--- src/rtl/uproc_pkg.sv ---
// Shared definitions for the micro-processor datapath blocks.
//   DATA_WIDTH   : default width of data words and memory addresses
//   LSU_OP_*     : encoding of the load/store request direction (req_store)
//   lsu_state_t  : load/store unit sequencer states
package uproc_pkg;

   localparam int unsigned DATA_WIDTH = 8;

   localparam logic LSU_OP_LOAD  = 1'b0;
   localparam logic LSU_OP_STORE = 1'b1;

   typedef enum logic [2:0] {
      StIdle,
      StRd,
      StRdOut,
      StWrWait,
      StWr,
      StDone
   } lsu_state_t;

endpackage

--- src/rtl/data_mem_lsu.sv ---
// Load/store unit: initiator side of the data memory port.
// Accepts single or burst requests, drives the memory address/write-enable/write-data
// inputs and samples the memory's combinational read data.
//   clk, nReset                      : clock, synchronous active-low reset
//   req_valid/req_ready              : request handshake
//   req_store/req_addr/req_len       : direction, base address, word count (0 = no access)
//   rd_data/rd_valid/rd_ready        : load data stream out
//   wr_data/wr_valid/wr_ready        : store data stream in
//   done                             : one-cycle pulse when a burst finishes
//   busy                             : sequencer not idle
//   mem_addr/mem_we/mem_wdata        : to memory
//   mem_rdata                        : from memory (combinational, 0 while mem_we=1)
module data_mem_lsu
   import uproc_pkg::*;
#(
   parameter int unsigned DataWidth = DATA_WIDTH,
   parameter int unsigned LenWidth  = 8
) (
   input  logic                 clk,
   input  logic                 nReset,
   input  logic                 req_valid,
   output logic                 req_ready,
   input  logic                 req_store,
   input  logic [DataWidth-1:0] req_addr,
   input  logic [LenWidth-1:0]  req_len,
   output logic [DataWidth-1:0] rd_data,
   output logic                 rd_valid,
   input  logic                 rd_ready,
   input  logic [DataWidth-1:0] wr_data,
   input  logic                 wr_valid,
   output logic                 wr_ready,
   output logic                 done,
   output logic                 busy,
   output logic [DataWidth-1:0] mem_addr,
   output logic                 mem_we,
   output logic [DataWidth-1:0] mem_wdata,
   input  logic [DataWidth-1:0] mem_rdata
);

   lsu_state_t           state_q, state_d;
   logic [DataWidth-1:0] addr_q, addr_d;
   logic [LenWidth-1:0]  cnt_q, cnt_d;
   logic                 op_q, op_d;
   logic [DataWidth-1:0] mem_addr_q, mem_addr_d;
   logic                 mem_we_q, mem_we_d;
   logic [DataWidth-1:0] mem_wdata_q, mem_wdata_d;
   logic [DataWidth-1:0] rd_data_q, rd_data_d;
   logic                 rd_valid_q, rd_valid_d;
   logic                 wr_ready_q, wr_ready_d;
   logic                 done_q, done_d;

   logic                 advance;
   logic [DataWidth-1:0] addr_inc;

   // Wraps modulo 2^DataWidth.
   assign addr_inc = addr_q + DataWidth'(1);

   always_comb begin
      state_d     = state_q;
      addr_d      = addr_q;
      cnt_d       = cnt_q;
      op_d        = op_q;
      mem_addr_d  = mem_addr_q;
      mem_we_d    = 1'b0;
      mem_wdata_d = mem_wdata_q;
      rd_data_d   = rd_data_q;
      rd_valid_d  = rd_valid_q;
      wr_ready_d  = wr_ready_q;
      done_d      = 1'b0;
      advance     = 1'b0;

      unique case (state_q)
         StIdle: begin
            if (req_valid) begin
               addr_d = req_addr;
               cnt_d  = req_len;
               op_d   = req_store;
               if (req_len == '0) begin
                  state_d = StDone;
                  done_d  = 1'b1;
               end else if (req_store == LSU_OP_STORE) begin
                  state_d    = StWrWait;
                  wr_ready_d = 1'b1;
               end else begin
                  state_d    = StRd;
                  mem_addr_d = req_addr;
               end
            end
         end
         StRd: begin
            // mem_we is always 0 here, so mem_rdata is a genuine read.
            rd_data_d  = mem_rdata;
            rd_valid_d = 1'b1;
            state_d    = StRdOut;
         end
         StRdOut: begin
            if (rd_ready) begin
               rd_valid_d = 1'b0;
               advance    = 1'b1;
            end
         end
         StWrWait: begin
            if (wr_valid) begin
               mem_wdata_d = wr_data;
               mem_addr_d  = addr_q;
               wr_ready_d  = 1'b0;
               mem_we_d    = 1'b1;
               state_d     = StWr;
            end
         end
         StWr: begin
            advance = 1'b1;
         end
         StDone: begin
            state_d = StIdle;
         end
         default: begin
            state_d = StIdle;
         end
      endcase

      // Common end-of-word bookkeeping for loads and stores.
      if (advance) begin
         addr_d = addr_inc;
         cnt_d  = cnt_q - LenWidth'(1);
         if (cnt_q == LenWidth'(1)) begin
            state_d = StDone;
            done_d  = 1'b1;
         end else if (op_q == LSU_OP_STORE) begin
            state_d    = StWrWait;
            wr_ready_d = 1'b1;
         end else begin
            state_d    = StRd;
            mem_addr_d = addr_inc;
         end
      end
   end

   always_ff @(posedge clk) begin
      if (!nReset) begin
         state_q     <= StIdle;
         addr_q      <= '0;
         cnt_q       <= '0;
         op_q        <= LSU_OP_LOAD;
         mem_addr_q  <= '0;
         mem_we_q    <= 1'b0;
         mem_wdata_q <= '0;
         rd_data_q   <= '0;
         rd_valid_q  <= 1'b0;
         wr_ready_q  <= 1'b0;
         done_q      <= 1'b0;
      end else begin
         state_q     <= state_d;
         addr_q      <= addr_d;
         cnt_q       <= cnt_d;
         op_q        <= op_d;
         mem_addr_q  <= mem_addr_d;
         mem_we_q    <= mem_we_d;
         mem_wdata_q <= mem_wdata_d;
         rd_data_q   <= rd_data_d;
         rd_valid_q  <= rd_valid_d;
         wr_ready_q  <= wr_ready_d;
         done_q      <= done_d;
      end
   end

   // Gate write-enable with reset so a write cycle cut short by reset cannot clobber
   // the memory's own reset initialisation.
   assign mem_we    = mem_we_q & nReset;
   assign mem_addr  = mem_addr_q;
   assign mem_wdata = mem_wdata_q;
   assign rd_data   = rd_data_q;
   assign rd_valid  = rd_valid_q;
   assign wr_ready  = wr_ready_q;
   assign done      = done_q;
   assign req_ready = (state_q == StIdle);
   assign busy      = (state_q != StIdle);

endmodule

--- config.mk ---
export PLATFORM = asap7
export DESIGN_NAME = data_mem_lsu
export DESIGN_NICKNAME = d
export VERILOG_FILES = /design/src/rtl/uproc_pkg.sv /design/src/rtl/data_mem_lsu.sv
export SDC_FILE = /design/constraint.sdc
export NUM_CORES = 1
export LEC_CHECK = 0
export ABC_AREA = 1
export BUFFER_PORTS_ARGS = -buffer_cell BUFx2_ASAP7_75t_R
export CELL_PAD_IN_SITES_DETAIL_PLACEMENT = 0
export CELL_PAD_IN_SITES_GLOBAL_PLACEMENT = 1
export CORE_ASPECT_RATIO = 1.25
export CORE_MARGIN = 0.5
export CORE_UTILIZATION = 35
export CORNER = WC
export CTS_BUF_LIST = BUFx4_ASAP7_75t_R
export CTS_CLUSTER_DIAMETER = 10
export CTS_CLUSTER_SIZE = 40
export DETAILED_ROUTE_END_ITERATION = 10
export GPL_ROUTABILITY_DRIVEN = 1
export PLACE_DENSITY = 0.8
export SYNTH_ARGS = -nofsm -noshare
export SYNTH_HDL_FRONTEND = slang
export SYNTH_SLANG_ARGS = --single-unit
--- constraint.sdc ---
# times in ps, capacitances in fF
create_clock -name clk -period 1060 [get_ports clk]
set_clock_uncertainty 5 [all_clocks]
set_input_delay 53 -clock clk [delete_from_list [all_inputs] [get_ports clk]]
set_output_delay 53 -clock clk [all_outputs]
set_load 1 [all_outputs]
--- asap7_excerpts/config.mk ---
# Some lines of asap7/config.mk
# The design's config.mk overrides what is set with ?=.
export DONT_USE_CELLS          = *x1p*_ASAP7* *xp*_ASAP7*
export DONT_USE_CELLS          += SDF* ICG*
export MIN_ROUTING_LAYER       ?= M2
export MIN_CLK_ROUTING_LAYER   ?= M4
export MAX_ROUTING_LAYER       ?= M7
--- asap7_excerpts/tech.lef ---
# Some lines of asap7/lef/asap7_tech_1x_201209.lef
LAYER M2
  TYPE ROUTING ;
  DIRECTION HORIZONTAL ;
  WIDTH 0.018 ;
  PITCH 0.045 0.036 ;
END M2
LAYER M3
  TYPE ROUTING ;
  DIRECTION VERTICAL ;
  PITCH 0.036 ;
  WIDTH 0.018 ;
END M3
LAYER M4
  TYPE ROUTING ;
  DIRECTION HORIZONTAL ;
  PITCH 0.048 ;
  WIDTH 0.024 ;
END M4
LAYER M5
  TYPE ROUTING ;
  DIRECTION VERTICAL ;
  PITCH 0.048 ;
  WIDTH 0.024 ;
END M5
LAYER M6
  TYPE ROUTING ;
  DIRECTION HORIZONTAL ;
  PITCH 0.064 ;
  WIDTH 0.032 ;
END M6
LAYER M7
  TYPE ROUTING ;
  DIRECTION VERTICAL ;
  PITCH 0.064 ;
  WIDTH 0.032 ;
  TYPE ROUTING ;
  DIRECTION VERTICAL ;
END M7
# Some lines of asap7/lef/asap7sc7p5t_28_R_1x_220121a.lef
SITE asap7sc7p5t
  CLASS CORE ;
  SIZE 0.054 BY 0.270 ;
END asap7sc7p5t
--- asap7_excerpts/setRC.tcl ---
# Some lines of asap7/setRC.tcl
# Resistance in kohm and capacitance in fF, per um of wire. Final timing uses extracted values instead.
set_layer_rc -layer M2 -resistance 4.62311E-02 -capacitance 1.84542E-01
set_layer_rc -layer M3 -resistance 3.63251E-02 -capacitance 1.53955E-01
set_layer_rc -layer M4 -resistance 2.03083E-02 -capacitance 1.89434E-01
set_layer_rc -layer M5 -resistance 1.93005E-02 -capacitance 1.71593E-01
set_layer_rc -layer M6 -resistance 1.18619E-02 -capacitance 1.76146E-01
set_layer_rc -layer M7 -resistance 1.25311E-02 -capacitance 1.47030E-01
set_wire_rc -signal -resistance 3.23151E-02 -capacitance 1.73323E-01
set_wire_rc -clock -resistance 5.13971E-02 -capacitance 1.44549E-01
--- asap7_excerpts/cells.lib ---
/* Parts of the Liberty data used for synthesis and timing (excerpt, values as in the source).
   Cells: for some kinds of gate, the type with the most instances after synthesis of the first run.
   Some cells of the worst setup path after synthesis of the first run are included. Some of that
   path's arcs have their delay table, in full. Where several tables fit an arc's edges, the slowest
   sets its delay; tables that set no delay on this path are left out. The other tables are samples,
   cut to their first index points. All files have the units and conditions of the first. Everything
   else is left out. */
/* asap7/lib/NLDM/asap7sc7p5t_AO_RVT_SS_nldm_211120.lib.gz */
library (asap7sc7p5t_AO_RVT_SS_nldm_211120) {
  delay_model : table_lookup;
  capacitive_load_unit (1,ff);
  leakage_power_unit : "1pW";
  time_unit : "1ps";
  voltage_unit : "1V";
  nom_temperature : 100;
  nom_voltage : 0.63;
  operating_conditions (PVT_0P63V_100C) {
    process : 1;
    temperature : 100;
    voltage : 0.63;
  }
  cell (AOI21x1_ASAP7_75t_R) {
    area : 0.11664;
    leakage_power () {
      value : 1808.77;
    }
    pin (Y) {
      direction : output;
      function : "(!A1 * !B) + (!A2 * !B)";
    }
    pin (A1) {
      direction : input;
      capacitance : 1.02945;
    }
    pin (A2) {
      direction : input;
      capacitance : 0.885352;
    }
    pin (B) {
      direction : input;
      capacitance : 1.06635;
    }
  }
}
/* asap7/lib/NLDM/asap7sc7p5t_INVBUF_RVT_SS_nldm_220122.lib.gz */
library (asap7sc7p5t_INVBUF_RVT_SS_nldm_211120) {
  cell (INVx1_ASAP7_75t_R) {
    area : 0.04374;
    leakage_power () {
      value : 707.158;
    }
    pin (Y) {
      direction : output;
      function : "!A";
    }
    pin (A) {
      direction : input;
      capacitance : 0.578766;
    }
  }
}
/* asap7/lib/NLDM/asap7sc7p5t_OA_RVT_SS_nldm_211120.lib.gz */
library (asap7sc7p5t_OA_RVT_SS_nldm_211120) {
  lu_table_template (delay_template_7x7_x1) {
    variable_1 : input_net_transition;
    variable_2 : total_output_net_capacitance;
  }
  power_lut_template (power_template_7x7_x1) {
    variable_1 : input_transition_time;
    variable_2 : total_output_net_capacitance;
  }
  cell (OA21x2_ASAP7_75t_R) {
    area : 0.10206;
    leakage_power () {
      value : 2495.68;
    }
    pin (Y) {
      direction : output;
      function : "(A1 * B) + (A2 * B)";
      internal_power () {
        related_pin : "B";
        when : "(!A1 * A2)";
        rise_power (power_template_7x7_x1) {
          index_1 ("5, 10");
          index_2 ("1.44, 2.88");
          values ( \
            "0.137654, 0.143701", \
            "0.135728, 0.141562" \
          );
        }
      }
    }
    pin (A1) {
      direction : input;
      capacitance : 0.513005;
    }
    pin (A2) {
      direction : input;
      capacitance : 0.542924;
    }
    pin (B) {
      direction : input;
      capacitance : 0.531608;
    }
  }
  cell (OAI21x1_ASAP7_75t_R) {
    area : 0.11664;
    pin (Y) {
      direction : output;
      function : "(!A1 * !A2) + (!B)";
      timing () {
        related_pin : "B";
        timing_sense : negative_unate;
        timing_type : combinational;
        when : "(!A1 * A2)";
        cell_fall (delay_template_7x7_x1) {
          index_1 ("5, 10, 20, 40, 80, 160, 320");
          index_2 ("0.72, 1.44, 2.88, 5.76, 11.52, 23.04, 46.08");
          values ( \
            "11.4153, 14.6976, 21.1678, 33.7366, 58.9104, 109.034, 209.31", \
            "12.956, 16.2643, 22.6897, 35.372, 60.4675, 110.628, 210.918", \
            "16.2831, 19.6217, 26.0018, 38.6751, 63.8983, 114.026, 214.193", \
            "21.2404, 25.5968, 32.918, 45.6785, 70.674, 120.624, 220.797", \
            "27.8851, 33.9448, 43.7124, 59.3138, 84.8061, 134.846, 234.697", \
            "37.1255, 45.199, 58.4517, 79.5789, 112.051, 162.29, 262.003", \
            "50.0386, 60.8046, 78.3693, 106.97, 150.131, 216.462, 319.775" \
          );
        }
      }
    }
    pin (A1) {
      direction : input;
      capacitance : 1.02824;
    }
    pin (A2) {
      direction : input;
      capacitance : 0.874367;
    }
    pin (B) {
      direction : input;
      capacitance : 1.16756;
    }
  }
}
/* asap7/lib/NLDM/asap7sc7p5t_SEQ_RVT_SS_nldm_220123.lib */
library (asap7sc7p5t_SEQ_RVT_SS_nldm_220123) {
  power_lut_template (passive_power_template_7x1) {
    variable_1 : input_transition_time;
  }
  cell (DFFHQNx1_ASAP7_75t_R) {
    area : 0.2916;
    leakage_power () {
      value : 3148.24;
    }
    pin (QN) {
      direction : output;
      function : "IQN";
    }
    pin (CLK) {
      direction : input;
      capacitance : 0.446638;
      internal_power () {
        when : "(!D * !QN)";
        fall_power (passive_power_template_7x1) {
          index_1 ("5, 10, 20");
          values ( \
            "0.451302, 0.449199, 0.445102" \
          );
        }
      }
    }
    pin (D) {
      direction : input;
      capacitance : 0.524726;
    }
    ff (IQN,IQNN) {
      clocked_on : "CLK";
      next_state : "!D";
    }
  }
}
/* asap7/lib/NLDM/asap7sc7p5t_SIMPLE_RVT_SS_nldm_211120.lib.gz */
library (asap7sc7p5t_SIMPLE_RVT_SS_nldm_211120) {
  lu_table_template (delay_template_7x7_x1) {
    variable_1 : input_net_transition;
    variable_2 : total_output_net_capacitance;
  }
  cell (NOR2x2_ASAP7_75t_R) {
    area : 0.1458;
    pin (Y) {
      direction : output;
      function : "(!A * !B)";
      timing () {
        related_pin : "B";
        timing_sense : negative_unate;
        timing_type : combinational;
        cell_rise (delay_template_7x7_x1) {
          index_1 ("5, 10, 20, 40, 80, 160, 320");
          index_2 ("1.44, 2.88, 5.76, 11.52, 23.04, 46.08, 92.16");
          values ( \
            "12.3459, 17.1051, 26.3921, 44.7847, 81.5403, 154.86, 301.297", \
            "13.7736, 18.5848, 27.926, 46.3576, 82.9721, 156.307, 302.844", \
            "16.6781, 21.4803, 30.8185, 49.2726, 85.8668, 159.17, 305.61", \
            "20.7427, 27.0768, 37.1449, 55.6709, 92.3044, 165.312, 311.849", \
            "25.6614, 34.1829, 47.7069, 68.4338, 105.231, 178.364, 324.004", \
            "31.064, 42.6619, 60.8391, 88.4123, 131.155, 204.422, 350.074", \
            "36.9558, 51.8464, 76.2493, 112.993, 170.197, 256.391, 402.976" \
          );
        }
      }
    }
    pin (A) {
      direction : input;
      capacitance : 1.81013;
    }
    pin (B) {
      direction : input;
      capacitance : 1.92722;
    }
  }
}
* Word level (Yosys, flattened, before mapping)
Cells that the tools add are included.
** Storage, ports and cells
- Bits in registers :: 48
- Latch bits :: 0
- RAM bits :: 0
- ROM bits :: 0
- Input bits :: 38
- Output and inout bits :: 30
- Word-level logic and storage cells :: 76
- Memories :: 0
** Cells by class
- $add $sub $neg :: 2
- Multipliers :: 0
- Div/mod/pow operators :: 0
- Order comparisons :: 0
- Equal/unequal tests :: 9
- Shift-type cells :: 0
- Mux-type cells :: 40
- Bitwise gates (word level) :: 1
- Reduce and logical (&&, ||, !) cells :: 13
** Operators by type and width (count)
- 8-bit 2-to-1 mux :: 13
- 8-bit one-hot mux with 2 select lines :: 1
- 1-bit 2-to-1 mux :: 15
- 3-bit 2-to-1 mux :: 5
- 3-bit one-hot mux with 4 select lines :: 1
- 2-bit AND reduction :: 5
- 8-bit by 1-bit adder with 8-bit output (second input constant) :: 1
- 8-bit by 1-bit equality test with 1-bit output (second input constant) :: 1
- 8-bit logical NOT :: 1
- 8-bit by 1-bit subtractor with 8-bit output (second input constant) :: 1
- 3-bit by 2-bit equality test with 1-bit output (second input constant) :: 2
- 1-bit one-hot mux with 2 select lines :: 3
- 2-bit nonzero test :: 3
- 2-bit 2-to-1 mux :: 2
- 3-bit by 1-bit equality test with 1-bit output (second input constant) :: 1
- 3-bit equality test (second input constant) :: 1
- 3-bit logical NOT :: 1
- 3-bit by 2-bit != test with 1-bit output (second input constant) :: 1
- 3-bit != test (second input constant) :: 1
- 3-bit AND reduction :: 1
- 3-bit nonzero test :: 1
- 2-bit by 1-bit != test with 1-bit output (second input constant) :: 1
- 2-bit != test (second input constant) :: 1
- 2-bit OR reduction :: 1
- 1-bit bitwise AND :: 1

* Depth between registers and ports, before layout
Gate-level depths: netlist of the first run.
- Depth in word-level cells :: 7
- Gate-level depth with buffers :: 9
- Mapped depth without buffers :: 9

* Worst setup path before layout of the first run
OpenSTA, ideal clock, no wires.
- Path type :: reg2reg
- Start point :: register state_q[2]
- End point :: register cnt_q[1]
- Library setup time :: 29.9 ps
- Arrival :: 415.0 ps
- Data required time :: 1025.1 ps
- Path slack :: 610.2 ps
- Stages on the path, launching flop included :: 10
- Buffers on the path :: 0
- Clock period less this slack :: 449.8 ps
- Cells stage by stage :: DFFHQNx1 -> INVx4 -> NOR2x2 -> NAND2x2 -> OAI21x1 -> NOR2x2 -> INVx6 -> AND2x4 -> OAI21x1 -> AOI21x1
** On the way
- Longest elaborated chain between the ends :: 4
- Elaborated cells between the ends (all ways) :: 8
- Those cells by class :: 2 x eq/ne; 2 x mux; 4 x reduce/logical
** Ends and longest elaborated chain
- from (decl) :: RTL line data_mem_lsu.sv:40 : lsu_state_t state_q, state_d;
- from (signal assigned) :: RTL line data_mem_lsu.sv:141 : state_q <= StIdle;
- from (signal assigned) :: RTL line data_mem_lsu.sv:153 : state_q <= state_d;
- 3-bit equality test or 3-bit by 2-bit equality test with 1-bit output (tied branches) :: RTL line data_mem_lsu.sv:72 : unique case (state_q)
- 1-bit one-hot mux with 2 select lines :: RTL line data_mem_lsu.sv:72
- 2-bit nonzero test (no source line)
- 2-bit AND reduction (no source line)
- to (signal assigned) :: RTL line data_mem_lsu.sv:155 : cnt_q <= cnt_d;
- to (decl) :: RTL line data_mem_lsu.sv:42 : logic [LenWidth-1:0] cnt_q, cnt_d;
Parallel ways exist; a longest one is shown, timed or not.
A chain may end at the register's enable or synchronous reset.

* Final worst setup path of the first run
Same ends and word-level chain as after synthesis.

* The excerpt's cells in the synthesized netlist of the first run
** Instances and area
- INVx1 :: count 54, area of all instances 2.362 sq um
- DFFHQNx1 :: count 48, area of all instances 13.997 sq um
- OA21x2 :: count 37, area of all instances 3.776 sq um
- AOI21x1 :: count 32, area of all instances 3.732 sq um
- OAI21x1 :: count 27, area of all instances 3.149 sq um
- NOR2x2 :: count 2, area of all instances 0.292 sq um
- other types (25) :: count 160, area of all instances 15.776 sq um
- total :: count 360, area of all instances 43.084 sq um

* Worst setup path after synthesis of the first run, arc by arc
OpenSTA, ideal clock, no wires.
** Launch
- Path type :: reg2reg
- Clock arrival at the launching flip-flop :: 0.0 ps
** Arcs
- DFFHQNx1 :: timing arc CLK->QN, transitions rise->rise, input transition 0.0 ps, fanout 6, output load 4.76 fF, arc delay 101.0 ps, output arrival 101.0 ps
- INVx4 :: timing arc A->Y, transitions rise->fall, input transition 83.9 ps, fanout 3, output load 3.37 fF, arc delay 24.9 ps, output arrival 126.0 ps
- NOR2x2 :: timing arc B->Y, transitions fall->rise, input transition 27.0 ps, fanout 2, output load 2.46 fF, arc delay 21.9 ps, output arrival 147.8 ps
- NAND2x2 :: timing arc B->Y, transitions rise->fall, input transition 34.0 ps, fanout 3, output load 2.72 fF, arc delay 20.7 ps, output arrival 168.6 ps
- OAI21x1 :: timing arc A2->Y, transitions fall->rise, input transition 26.2 ps, fanout 10, output load 9.91 fF, arc delay 79.0 ps, output arrival 247.6 ps
- NOR2x2 :: timing arc B->Y, transitions rise->fall, input transition 149.0 ps, fanout 8, output load 9.16 fF, arc delay 75.2 ps, output arrival 322.7 ps
- INVx6 :: timing arc A->Y, transitions fall->rise, input transition 79.7 ps, fanout 7, output load 5.04 fF, arc delay 27.4 ps, output arrival 350.1 ps
- AND2x4 :: timing arc B->Y, transitions rise->rise, input transition 33.6 ps, fanout 1, output load 1.17 fF, arc delay 32.6 ps, output arrival 382.7 ps
- OAI21x1 :: timing arc B->Y, transitions rise->fall, input transition 12.7 ps, fanout 1, output load 0.88 fF, arc delay 14.6 ps, output arrival 397.3 ps
- AOI21x1 :: timing arc A2->Y, transitions fall->rise, input transition 20.6 ps, fanout 1, output load 0.52 fF, arc delay 17.6 ps, output arrival 415.0 ps
** At the end point
- Arrival :: 415.0 ps
- Data required time :: 1025.1 ps
- Path slack :: 610.2 ps

==> impl_results.md, run 1 <==
* Outcome: finished clean
* Mapped Avg Cell Area at ~0.12 sq um
* Maxcap violations at 0
* Relative slew margins at 0.272
* Syn_nets at 398
* Worst reg2reg path endpoint: cnt_q[1]
* # rows at between 40 and 50
* Internal reg-to-reg setup slack at about 480 ps
* Unique masters post-synth at 31
* Sequential cell area fraction in the yosys report at 0.325
* Layout cell share with drive strength beyond 1 at 0.366
* Remaining DRCs at 0
* Worst Hold Depth at 4
* IO Count at 68
* Total GRT Usage at 0.0779
* CTS sink cnt at 48
* Via Count at about 3.3k
* First-pass GRT wire length at about 1500 um
* Setup repair after global routing missed its margin: no
* CTS buffer count at 5
* WP buf/inv at 3
* Reg2reg start: state_q[2]
* Wire per inst at around 1.7 um
* Post-route ant nets at 0
* FFs w/ async S/R, synth at 0
* Slowest CP cell: DFFHQNx1
* Final setup vio count at 0
* Pwr Density at 2700 mW/mm^2
* Max Clock Freq at about 1700 MHz
* Die area at around 150 sq um
* Most frequent cell after synthesis: INVx1
* R2R cell count at 10
* Port bufs at 67
* Kind of launch point of the worst setup path: flop
* Share of the synthesized area in the top cell type at 0.325
* Area post-placement at about 49 sq um
* Drt pass-1 iters at 2
* Final #Nets at 482
* Hold Crit Class: in -> reg
* Peak VDD IR at 1010 uV
* Post-synth top cells: INVx1, DFFHQNx1, OA21x2
* Total power at around 0.14 mW
* Design Area, Final at a little over 50 sq um
* Core box area at 120 sq um
* Setup tns final at 0 ps
* H-Tree Depth at 2
* Hold_buf cts at 24
* Fin Hold WS at about 15 ps
* CP required at 1116 ps
* Via-per-instance ratio at around 6.1
* Number of global-route vias before repair at around 3.2k
* Worst skew pair latency at approximately 87 ps
* CTS tree: done
* Delay-heaviest family, CP: simple AND/OR/NAND/NOR gates
* Leading area contributor after synthesis: DFFHQNx1
* Root Driver: BUFx4
* CP cell instances: INVx4, NOR2x2, NAND2x2, OAI21x1, BUFx2, NOR2x2, INVx6, AND2x4, OAI21x1, AOI21x1
* Total grt overflow at 0
* Height of the die at between 10 and 15 um
* HP Start: req_len[7]
* Cells after Synth at 360
* Worst setup path class: reg -> reg
* Critical path endpoint category: flop
* CP peak stage delay at about 120 ps
* Number of diodes at 0
* Longest Clk Path Bufs at 2
* Endpoint, Worst Hold: cnt_q[7]
* Synth warn at 1
* Leakage power at 613 nW
* Initial DRC count at approximately 40
* Tcrit/Tclk final at 0.546
* Predominant post-synthesis flop cell: DFFHQNx1
* Reg clk slew, reported paths at 45 ps
* Largest net degree at the start of global routing at 32
* Crit path max fanout at 28
* M4 routed WL at roughly 66 um
* DRT Wirelength at 891 um
* DP Wirelength at 665 um
* M2 WL at ~370 um
* Initial core utilization at 0.359
* Max-slew violations at 0
* CP arrival at ~640 ps
* Worst slew pin tran at between 200 and 250 ps
* CTS resizes at 0
* Die X-Extent at 10.9 um
* Synthesized area at between 40 and 50 sq um
* WL M3 at 438 um
* Area delta synth->final at 20.6%
* Global placement routability congestion at approximately 0.52
* Postcts setup bufs at 0
* #FFs+latches synth at 48
* Final hold viol count at 0
* Tmin final at 579 ps
* Synth top area cells: DFFHQNx1, OA21x2, AOI21x1
[worst max-delay path by stage]
stage / start / end / cells past startpoint
2_1_floorplan: state_q[2] / cnt_q[1] / 9
3_3_place_gp: state_q[2] / cnt_q[1] / 10
3_5_place_dp: state_q[2] / cnt_q[1] / 10
4_1_cts: state_q[2] / cnt_q[1] / 10
5_1_grt: state_q[2] / cnt_q[1] / 10
6_report: state_q[2] / cnt_q[1] / 10
[worst reg2reg max path, stage delays in order (launching register included)]
cell and delay (ps):
DFFHQNx1 120, INVx4 28, NOR2x2 24, NAND2x2 23
OAI21x1 20, BUFx2 114, NOR2x2 111, INVx6 34
AND2x4 35, OAI21x1 16, AOI21x1 24
[final cells by class]
class                      count  area [sq um]
clock inverter                 3         0.233
multi-input combinational    237          25.0
tap                           90          2.62
inverter                      57          2.62
fill                         659          68.1
clock buffer                   5         0.510
sequential                    48          14.0
timing repair buffer          95          6.93
[stage by stage]
stage | util | cells | worst slack (ps)
global placement | 0.412 | 503 | 511
floorplan | - | 360 | 610
CTS | 0.433 | 535 | 487
finish | 0.433 | 535 | 481
detailed placement | 0.412 | 503 | 498
global route | 0.433 | 535 | 463
[kinds of logic after synthesis]
logic type / after synthesis / share of synthesized area
AO/OA/AOI/OAI: 140 / 0.354
AND/OR/NAND/NOR: 91 / 0.205
XOR/XNOR: 6 / 0.0223
buffers and inverters: 75 / 0.0941
flip-flops: 48 / 0.325
[sequential cells by signal (all words and copies together), names as in the netlist, 3 cells and up]
name and flops:
state_q 3, addr_q 8, mem_addr 8, mem_wdata 8, cnt_q 8, rd_data 8
[metal layers]
layer | track usage | vias to the layer above | part of all wire
M2 | 0.175 | 1731 | 0.41
M6 | 0 | 0 | 0
M4 | 0.0223 | 34 | 0.074
M1 | - | 1350 | -
M5 | 0.0183 | 0 | 0.022
M7 | 0 | - | 0
M3 | 0.161 | 152 | 0.49
[where the power goes]
part           total [mW]  leakage (nW)  switching [mW]  internal, mW
Sequential         0.0581           129         0.00548        0.0525
Combinational      0.0597           473          0.0327        0.0265
Clock              0.0223          11.8          0.0146       0.00769
[cell usage in the layout, fill, tap and decap left out]
master and n:
OR4x2 1, AND3x1 9, OAI21x1 27, AOI22x1 5
BUFx2 95, XNOR2x2 1, NAND2x1 30, AO22x1 3
AO21x1 30, NOR2x2 2, AOI211x1 2, OA211x2 3
INVx2 2, AOI21x1 32, NAND2x2 2, NOR2x1 30
AND2x4 1, DFFHQNx1 48, OA21x2 37, NOR3x1 2
INVx1 54, OAI22x1 1, OR3x1 2, NAND3x1 5
BUFx4 5, AND4x1 2, INVx4 3, INVx6 1
XOR2x2 5, AND2x2 5
No activity file was read; power rests on OpenSTA's default activity.
==> inputs of run 2 (changes only) <==
==> constraint.sdc (replaced) <==
# times in ps, capacitances in fF
create_clock -name clk -period 550 [get_ports clk]
set_clock_uncertainty 5 [all_clocks]
set_input_delay 27.5 -clock clk [delete_from_list [all_inputs] [get_ports clk]]
set_output_delay 27.5 -clock clk [all_outputs]
set_load 1 [all_outputs]
==> run 2 against run 1 <==
Sequential power increased by 93%. Non-clock buffer count increased by 35. Worst setup slack got worse by 430 ps. Sequential share of layout area decreased by 1.3 points. Clock power increased by 93%. Die area unchanged. Largest cell class unchanged. Flip-flop and latch count unchanged. Utilization increased by 2.1 points. Power increased by 95%. Critical path depth decreased by 6.
==> impl_results.md, run 2 (same netlist as run 1, synthesis figures left out) <==
* Reg clk slew, reported paths at 42 ps (-3 ps)
* Largest net degree at the start of global routing at 31 (-3.1%)
* CTS sink cnt at 48 (unchanged)
* Sequential power share at 0.410 (-0.005)
* Clock power share at 0.157 (-0.002)
* CP cell instances: AND3x1, BUFx2, INVx1, BUFx2
* Delay-heaviest family, CP: buffers and inverters
* IO Count at 68 (unchanged)
* Tcrit/Tclk final at 0.903
* Critical Path Most Common Cell: BUFx2
* DRT Wirelength at 915 um (+2.7%)
* Sw frac at 0.371 (-0.00532)
* DP Wirelength at 693 um (+4.2%)
* M2 WL at 367 um (+0.27%)
* Global placement routability congestion at 0.530 (+1.3%)
* CP arrival at 464 ps (-171 ps)
* Final hold viol count at 0 (unchanged)
* CP required at 518 ps (-599 ps)
* Area of the multi-input gates at 25.0 sq um (unchanged)
* Die X-Extent at 10.9 um (unchanged)
* Maxcap violations at 0 (unchanged)
* Setup repair after global routing missed its margin: no
* Gate power share at 0.433 (+0.007)
* Kind of launch point of the worst setup path: flop
* FILL cells at 658 (-0.15%)
* CTS buffer count at 5 (unchanged)
* WL M3 at 471 um (+7.5%)
* Most frequent cells in the layout: BUFx2, INVx1, DFFHQNx1
* NetSw at 0.101 mW (+92%)
* Post-route ant nets at 0 (unchanged)
* Hold Crit Class: in -> reg
* Leakage power at 649 nW (+5.7%)
* Total power at 0.273 mW (+95%)
* WP buf/inv at 3 (unchanged)
* Via Count at 3423 (+4.8%)
* Core box area at 120 sq um (unchanged)
* Max Clock Freq at slightly above 2000 MHz
* Initial core utilization at 0.359 (unchanged)
* Layout cell share with drive strength beyond 1 at 0.413 (+0.0462)
* Worst setup path class: reg -> out
* Die area at 146 sq um (unchanged)
* Relative slew margins at 0.312 (+0.0408)
* Crit path max fanout at 7 (-75%)
* Longest Clk Path Bufs at 2 (unchanged)
* Reg area at 14.0 sq um (unchanged)
* Wire per inst at 1.61 um (-3.6%)
* CTS resizes at 0 (unchanged)
* Worst skew pair latency at 85 ps (-2 ps)
* # rows at 45 (unchanged)
* Total grt overflow at 0 (unchanged)
* Hold_buf cts at 54 (+130%)
* Number of diodes at 0 (unchanged)
* Via-per-instance ratio at 6.01 (-1.7%)
* Postcts setup bufs at 0 (unchanged)
* H-Tree Depth at 2 (unchanged)
* Final #Nets at 517 (+7.3%)
* Pwr Density at 5010 mW/mm^2 (+86%)
* Internal reg-to-reg setup slack at 72 ps (-410 ps)
* M4 routed WL at 62 um (-6.1%)
* Fin Hold WS at 0.0249 ps (-15.1 ps)
* Worst slew pin tran at 220 ps (-13.0 ps)
* Most common cell after layout, fill and taps aside: BUFx2
* Final setup vio count at 0 (unchanged)
* Remaining DRCs at 0 (unchanged)
* Number of global-route vias before repair at 3393 (+6.1%)
* CP peak stage delay at 121 ps (about the same)
* Port bufs at 67 (unchanged)
* Setup tns final at 0 ps (unchanged)
* Critical path endpoint category: output port
* Slowest CP cell: DFFHQNx1
* Root Driver: BUFx4
* Area delta synth->final at 26.5%
* Peak VDD IR at 1510 uV (+50%)
* Drt pass-1 iters at 4 (+2)
* Outcome: finished clean
* Height of the die at 13.4 um (unchanged)
* Initial DRC count at 26 (-37%)
* Max-slew violations at 0 (unchanged)
* P_int at 0.171 mW (+97%)
* CTS tree: done
* Total GRT Usage at 0.0802 (+0.00235)
* Tmin final at a little under 500 ps
* First-pass GRT wire length at 1530 um (+3.7%)
[run 2: power by group through the flow]
stage | clock (mW) | combinational [mW] | sequential (mW)
floorplan | 0 | 0.0939 | 0.114
global placement | 0 | 0.112 | 0.115
detailed placement | 0 | 0.114 | 0.116
CTS | 0.0440 | 0.119 | 0.112
global route | 0.0465 | 0.125 | 0.113
finish | 0.0430 | 0.118 | 0.112
[run 2: tightest hold or removal path, cell delays in order]
cell	delay, ps
BUFx2	23
BUFx2	31
AOI22x1	17
AOI21x1	15
[run 2: final cells by class]
type,instances,area share
clock buffers,6,0.0112
clock inverters,2,0.00241
inverters,57,0.0482
multi-input cells,237,0.459
flip-flops and latches,48,0.257
well taps,90,0.0482
repair buffers,130,0.174
[run 2: per-stage QoR]
step	cells	area (sq um)	setup slack, ps	util
after floorplan	360	43.1	100	-
after global placement	508	49.8	89.1	0.415
after detailed placement	508	49.8	76.3	0.415
after CTS	570	54.5	50.0	0.454
after global routing	570	54.5	34.8	0.454
final	570	54.5	53.2	0.454
[run 2: metal layers]
layer / GRT usage / part of all wire / up-vias
M6: 0 / 0 / 0
M4: 0.0226 / 0.068 / 29
M2: 0.176 / 0.40 / 1834
M1: - / - / 1420
M7: 0 / 0 / -
M5: 0.0155 / 0.015 / 0
M3: 0.172 / 0.51 / 140
[run 2: path summary, 6_finish.rpt]
path / from / end / depth (start not counted)
max: state_q[2] / busy / 4
min: req_addr[7] / addr_q[7] / 4
max reg2reg: state_q[2] / cnt_q[7] / 9
min reg2reg: mem_addr[3] / mem_addr[3] / 2
